===== config.mk =====
export PLATFORM = asap7
export DESIGN_NAME = bcd_updown_timer
export DESIGN_NICKNAME = d
export VERILOG_FILES = /design/src/rtl/bcd_updown_timer_pkg.sv /design/src/rtl/bcd_decade.sv /design/src/rtl/bcd_updown_timer.sv
export SDC_FILE = /design/constraint.sdc
export NUM_CORES = 1
export LEC_CHECK = 0
export BUFFER_PORTS_ARGS = -buffer_cell BUFx2_ASAP7_75t_R
export CORE_MARGIN = 1
export CORE_UTILIZATION = 50
export CORNER = WC
export CTS_BUF_LIST = BUFx4_ASAP7_75t_R BUFx8_ASAP7_75t_R
export CTS_CLUSTER_DIAMETER = 30
export DETAILED_ROUTE_END_ITERATION = 6
export PLACE_DENSITY = 0.72
export SLEW_MARGIN = 0
export SYNTH_ARGS = -nofsm -noshare
export SYNTH_HDL_FRONTEND = slang
export SYNTH_SLANG_ARGS = --single-unit

===== constraint.sdc =====
# times in ps, capacitances in fF
create_clock -name clk -period 2130 [get_ports clk]
set_input_delay 319.5 -clock clk [delete_from_list [all_inputs] [get_ports clk]]
set_output_delay 319.5 -clock clk [all_outputs]
set_load 5 [all_outputs]

===== src/rtl/bcd_updown_timer_pkg.sv =====
// Shared constants for the BCD timer: digit width, active-low 7-segment codes (g..a),
// and a single-digit decoder that shows blank for non-decimal values.
package bcd_updown_timer_pkg;

  localparam int BCD_DIGIT_W = 4;

  localparam logic [6:0] SEG_0     = 7'b1000000;
  localparam logic [6:0] SEG_1     = 7'b1111001;
  localparam logic [6:0] SEG_2     = 7'b0100100;
  localparam logic [6:0] SEG_3     = 7'b0110000;
  localparam logic [6:0] SEG_4     = 7'b0011001;
  localparam logic [6:0] SEG_5     = 7'b0010010;
  localparam logic [6:0] SEG_6     = 7'b0000010;
  localparam logic [6:0] SEG_7     = 7'b1111000;
  localparam logic [6:0] SEG_8     = 7'b0000000;
  localparam logic [6:0] SEG_9     = 7'b0010000;
  localparam logic [6:0] SEG_BLANK = 7'b1111111;

  function automatic logic [6:0] seg_decode(input logic [BCD_DIGIT_W-1:0] d);
    logic [6:0] s;
    case (d)
      4'd0:    s = SEG_0;
      4'd1:    s = SEG_1;
      4'd2:    s = SEG_2;
      4'd3:    s = SEG_3;
      4'd4:    s = SEG_4;
      4'd5:    s = SEG_5;
      4'd6:    s = SEG_6;
      4'd7:    s = SEG_7;
      4'd8:    s = SEG_8;
      4'd9:    s = SEG_9;
      default: s = SEG_BLANK;
    endcase
    return s;
  endfunction

endpackage


===== src/rtl/bcd_decade.sv =====
// One BCD decade register with load (clamped to 9), clear, increment and decrement.
// Priority: rst > load > clear > inc > dec; carry/borrow ripple to the next decade.
module bcd_decade
  import bcd_updown_timer_pkg::*;
(
  input  logic                   clk,
  input  logic                   rst,
  input  logic                   inc,
  input  logic                   dec,
  input  logic                   clear,
  input  logic                   load,
  input  logic [BCD_DIGIT_W-1:0] load_d,
  output logic [BCD_DIGIT_W-1:0] q,
  output logic                   carry_out,
  output logic                   borrow_out
);

  always_ff @(posedge clk) begin
    if (rst)        q <= 4'd0;
    else if (load)  q <= (load_d > 4'd9) ? 4'd9 : load_d;
    else if (clear) q <= 4'd0;
    else if (inc)   q <= (q == 4'd9) ? 4'd0 : q + 4'd1;
    else if (dec)   q <= (q == 4'd0) ? 4'd9 : q - 4'd1;
  end

  assign carry_out  = inc & (q == 4'd9);
  assign borrow_out = dec & (q == 4'd0);

endmodule


===== src/rtl/bcd_updown_timer.sv =====
// N-digit BCD up/down timer stepping once per TICK_DIV clocks, with modulo limit,
// load, pause, terminal-count pulse and optional leading-zero blanking on 7-seg outputs.
module bcd_updown_timer
  import bcd_updown_timer_pkg::*;
#(
  parameter int DIGITS   = 3,
  parameter int TICK_DIV = 50_000_000,
  parameter int TICK_W   = 26,
  parameter int BLANK_LZ = 0
) (
  input  logic                clk,
  input  logic                rst,
  input  logic                en,
  input  logic                up,
  input  logic                load,
  input  logic [4*DIGITS-1:0] load_val,
  input  logic [4*DIGITS-1:0] limit,
  output logic [4*DIGITS-1:0] bcd_out,
  output logic [7*DIGITS-1:0] seg,
  output logic                tick,
  output logic                tc
);

  localparam logic [TICK_W-1:0] PRESC_MAX = TICK_W'(TICK_DIV - 1);

  logic [TICK_W-1:0]   presc;
  logic [4*DIGITS-1:0] lim_c;
  logic                step, wrap_up, wrap_dn, overflow, lz;
  logic [DIGITS:0]     inc_c, dec_c;

  assign tick = en & (presc == PRESC_MAX);
  assign step = tick & ~load;

  always_ff @(posedge clk) begin
    if (rst)       presc <= '0;
    else if (load) presc <= '0;
    else if (en)   presc <= tick ? '0 : presc + 1'b1;
  end

  always_comb begin
    lim_c = limit;
    for (int i = 0; i < DIGITS; i++)
      if (limit[4*i +: 4] > 4'd9) lim_c[4*i +: 4] = 4'd9;
  end

  // Digits never exceed 9, so a plain binary compare orders BCD values correctly.
  assign wrap_up = up & (bcd_out >= lim_c);
  assign wrap_dn = ~up & (bcd_out == '0);

  assign inc_c[0] = step & up & ~wrap_up;
  assign dec_c[0] = step & ~up & ~wrap_dn;

  for (genvar i = 0; i < DIGITS; i++) begin : g_decade
    bcd_decade u_decade (
      .clk        (clk),
      .rst        (rst),
      .inc        (inc_c[i]),
      .dec        (dec_c[i]),
      .clear      (step & wrap_up),
      .load       (load | (step & wrap_dn)),
      .load_d     (load ? load_val[4*i +: 4] : lim_c[4*i +: 4]),
      .q          (bcd_out[4*i +: 4]),
      .carry_out  (inc_c[i+1]),
      .borrow_out (dec_c[i+1])
    );
  end

  // Chain overflow cannot occur below the wrap checks; treating it as a wrap keeps tc honest anyway.
  assign overflow = inc_c[DIGITS] | dec_c[DIGITS];

  always_ff @(posedge clk) begin
    if (rst)       tc <= 1'b0;
    else if (load) tc <= 1'b0;
    else           tc <= step & (wrap_up | wrap_dn | overflow);
  end

  always_comb begin
    seg = '0;
    lz  = 1'b1;
    for (int i = DIGITS - 1; i >= 0; i--) begin
      lz = lz & (bcd_out[4*i +: 4] == 4'd0);
      if ((BLANK_LZ != 0) && (i > 0) && lz) seg[7*i +: 7] = SEG_BLANK;
      else                                  seg[7*i +: 7] = seg_decode(bcd_out[4*i +: 4]);
    end
  end

endmodule


==> out/metrics.cfg <==
[drt]
route.detailed.wl_per_inst_um=1.82
drcViolationCount=0
finalWirelength_um=1200
drt_first_pass_iters=3
viasPerCell=7.18
detailed_route_iter0_violations=102
via_count=4754
drt.antenna.violating_nets=0

[clock_network]
cts.hold.buffers_added=0
clock_network_latency_to_the_later_pin_of_the_worst_skew_pair_ps=93
tritoncts.num_buffers=9
clockBufferDepth=2
cts_tree=done
buffer_count_from_post_cts_setup_fixing=0
clkSlewWorstSetupHoldPaths_ps=35
cts.sink_count=60
cts_htree_levels=3
cts-root-buf=BUFx4_ASAP7_75t_R
postCtsResizedCells=0

[floorplan]
die-width_um=13.1
rows=40
design.core.area_um2=120
floorplan.initialDensity=0.519
floorplan.io_pins=64
die-area_um2=173
die_h_um=13.1

[sta]
final-hold-violation-count=0
timing.final.crit_period_ps=968
unrepaired_setup_endpoints_after_global_routing=false
max-slew-margin-rel=0.432
transition_time_of_the_tightest_slew_check_pin_ps=182
setup-tns-final_ps=0
period_share=0.454
setup_viol=0
post-route-worst-setup-slack_ps=1162
clock.fmax_mhz=1030
finalMaxSlewViolations=0
fin_skew_ps=6.93

[yosys]
synthDominantCellAreaShare=0.282
synth.top_cells.by_area=DFFHQNx1_ASAP7_75t_R, AND3x1_ASAP7_75t_R, AO21x1_ASAP7_75t_R, OA21x2_ASAP7_75t_R, NAND2x1_ASAP7_75t_R
syn_nets=562
synth_seq_cells=60
synth-main-ff-cell=DFFHQNx1_ASAP7_75t_R
ys_warn_count=1
post_synth_inst_count=533
asyncSetResetFlopFracSynth=0
syn-mean-instance-area_um2=0.116
synthDistinctLibCells=40
synth_area_leader_cell=DFFHQNx1_ASAP7_75t_R
syn-cell-area_um2=62.1
yosysSeqAreaShare=0.282

[final_layout]
antennaDiodeCount=0
num-nets-final=606
fillers=653
finish.utilization=0.571
drive_gt1_frac=0.354
finish.cell_count_without_fillers=662
syn2layout_area_growth_pct=10.0

[worst_hold_path]
holdCritPathClass=reg -> reg

[worst_setup_path]
worst_ep_arrival_time_ps=1041
worstSetupStartpointType=input pin
worst_ep_required_time_ps=2203
critical_path.max_fanout=8
class_of_the_most_critical_setup_path=in -> reg
end_kind=flop

[place]
globalplace.congestion=0.524
io_buffer_count=63
pre_cts_ws_ps=1065
place_inst=646
dp.final_hpwl_um=919

[status]
status=finished, final reports clean

[job]
timing.max_cap.violations=0

[grt]
grtUsageTotal=0.0845
first_global_vias=4377
first_pass_grt_wire_length_um=1960
grt_max_degree=23
total_congestion_overflow_after_global_routing=0

[pwr]
power.leakage_uw=0.799
p_per_area_nw_per_um2=1040
vdd.ir_drop.worst_v=0.000623

## worst max-delay path, stage by stage
cell and delay [ps]:
BUFx2_ASAP7_75t_R 28, INVx1_ASAP7_75t_R 20, OR4x1_ASAP7_75t_R 76, OR3x1_ASAP7_75t_R 65
OR2x2_ASAP7_75t_R 47, OR3x1_ASAP7_75t_R 62, OR3x1_ASAP7_75t_R 70, OR4x1_ASAP7_75t_R 93
OR4x1_ASAP7_75t_R 99, OR4x1_ASAP7_75t_R 75, XOR2x2_ASAP7_75t_R 56, AND2x4_ASAP7_75t_R 26
## per-stage QoR
step | total power (uW) | instance area, um2 | hold slack, ps
3_5_place_dp | 53.9 | 66.7 | 96.7
3_3_place_gp | 53.7 | 66.7 | 96.6
5_1_grt | 73.7 | 68.3 | 102
4_1_cts | 71.6 | 68.3 | 98.9
2_1_floorplan | 50.0 | 62.1 | 92.7
6_report | 71.3 | 68.3 | 98.4
## final timing paths
| check | start | to | slack (ps) | depth (start not counted) |
|---|---|---|---|---|
| worst max-delay path | en | presc[25]$_SDFFE_PP0P_ | 1162 | 12 |
| worst min-delay path | presc[4]$_SDFFE_PP0P_ | presc[4]$_SDFFE_PP0P_ | 98 | 2 |
| worst max register to register | presc[1]$_SDFFE_PP0P_ | presc[25]$_SDFFE_PP0P_ | 1330 | 10 |
| worst min register to register | presc[4]$_SDFFE_PP0P_ | presc[4]$_SDFFE_PP0P_ | 98 | 2 |
## cell usage in the layout, fill, tap and decap left out, drive strengths merged, types with 11 or more instances in the layout
| cell type | synthesis | final |
|---|---|---|
| AND3 | 41 | 41 |
| OR3 | 36 | 36 |
| INV | 69 | 76 |
| AND4 | 14 | 14 |
| AO21 | 40 | 40 |
| BUF | 30 | 72 |
| OR2 | 17 | 17 |
| AND2 | 35 | 35 |
| NAND2 | 37 | 37 |
| OA21 | 32 | 32 |
| NOR2 | 22 | 22 |
| DFFHQN | 60 | 60 |
| OR4 | 11 | 11 |
## final cells by class
type / instances / area, um2 / area share
Multi-Input combinational cell: 374 / 39.2 / 0.575
Clock buffer: 9 / 0.919 / 0.0135
Timing Repair Buffer: 63 / 4.59 / 0.0673
Tap cell: 80 / 2.33 / 0.0342
Inverter: 69 / 3.08 / 0.0451
Sequential cell: 60 / 17.5 / 0.256
Clock inverter: 7 / 0.627 / 0.00918
## per-layer routing
metal | vias up | part of all wire | routed length (um) | track usage
M7 | - | 0 | 0 | 0
M3 | 256 | 0.50 | 598 | 0.171
M5 | 0 | 0.042 | 51 | 0.0377
M6 | 0 | 0 | 0 | 0
M1 | 1935 | - | - | -
M2 | 2509 | 0.39 | 470 | 0.179
M4 | 54 | 0.070 | 84 | 0.0237
## power breakdown
group          internal (uW)  switching [uW]  leakage, uW  total (uW)
logic                   9.90            11.7        0.611        22.2
registers               28.8            1.68        0.163        30.6
clock network           7.32            11.0       0.0251        18.4
## registers in the layout, indices dropped and copies added (netlist names)
signal	flops
seg	21
presc	26
tc	1
g_decade.u_decade.q	12
## cells in the mapped netlist (5+ instances only)
cell type / count
NOR2x1_ASAP7_75t_R: 22
AND3x1_ASAP7_75t_R: 41
XNOR2x2_ASAP7_75t_R: 8
BUFx2_ASAP7_75t_R: 25
BUFx3_ASAP7_75t_R: 5
AOI21x1_ASAP7_75t_R: 7
AND5x1_ASAP7_75t_R: 8
OAI21x1_ASAP7_75t_R: 9
AND4x1_ASAP7_75t_R: 14
OA21x2_ASAP7_75t_R: 32
AO21x1_ASAP7_75t_R: 40
NOR3x1_ASAP7_75t_R: 5
NAND2x1_ASAP7_75t_R: 37
AND2x2_ASAP7_75t_R: 34
DFFHQNx1_ASAP7_75t_R: 60
AO31x2_ASAP7_75t_R: 7
OR3x1_ASAP7_75t_R: 36
XOR2x2_ASAP7_75t_R: 8
OA211x2_ASAP7_75t_R: 6
OR2x2_ASAP7_75t_R: 17
INVx1_ASAP7_75t_R: 66
OR4x1_ASAP7_75t_R: 11
## cells by family (layout without fill, tap and decap cells)
family | after synthesis | in the layout | synth area share
AOI/OAI and AO/OA | 127 | 127 | 0.244
DFF | 60 | 60 | 0.282
buffers and inverters | 99 | 148 | 0.0860
xor gates and xnor gates | 17 | 17 | 0.0442
and+or+nand+nor | 230 | 230 | 0.344
(Power assumes the default switching activity.)
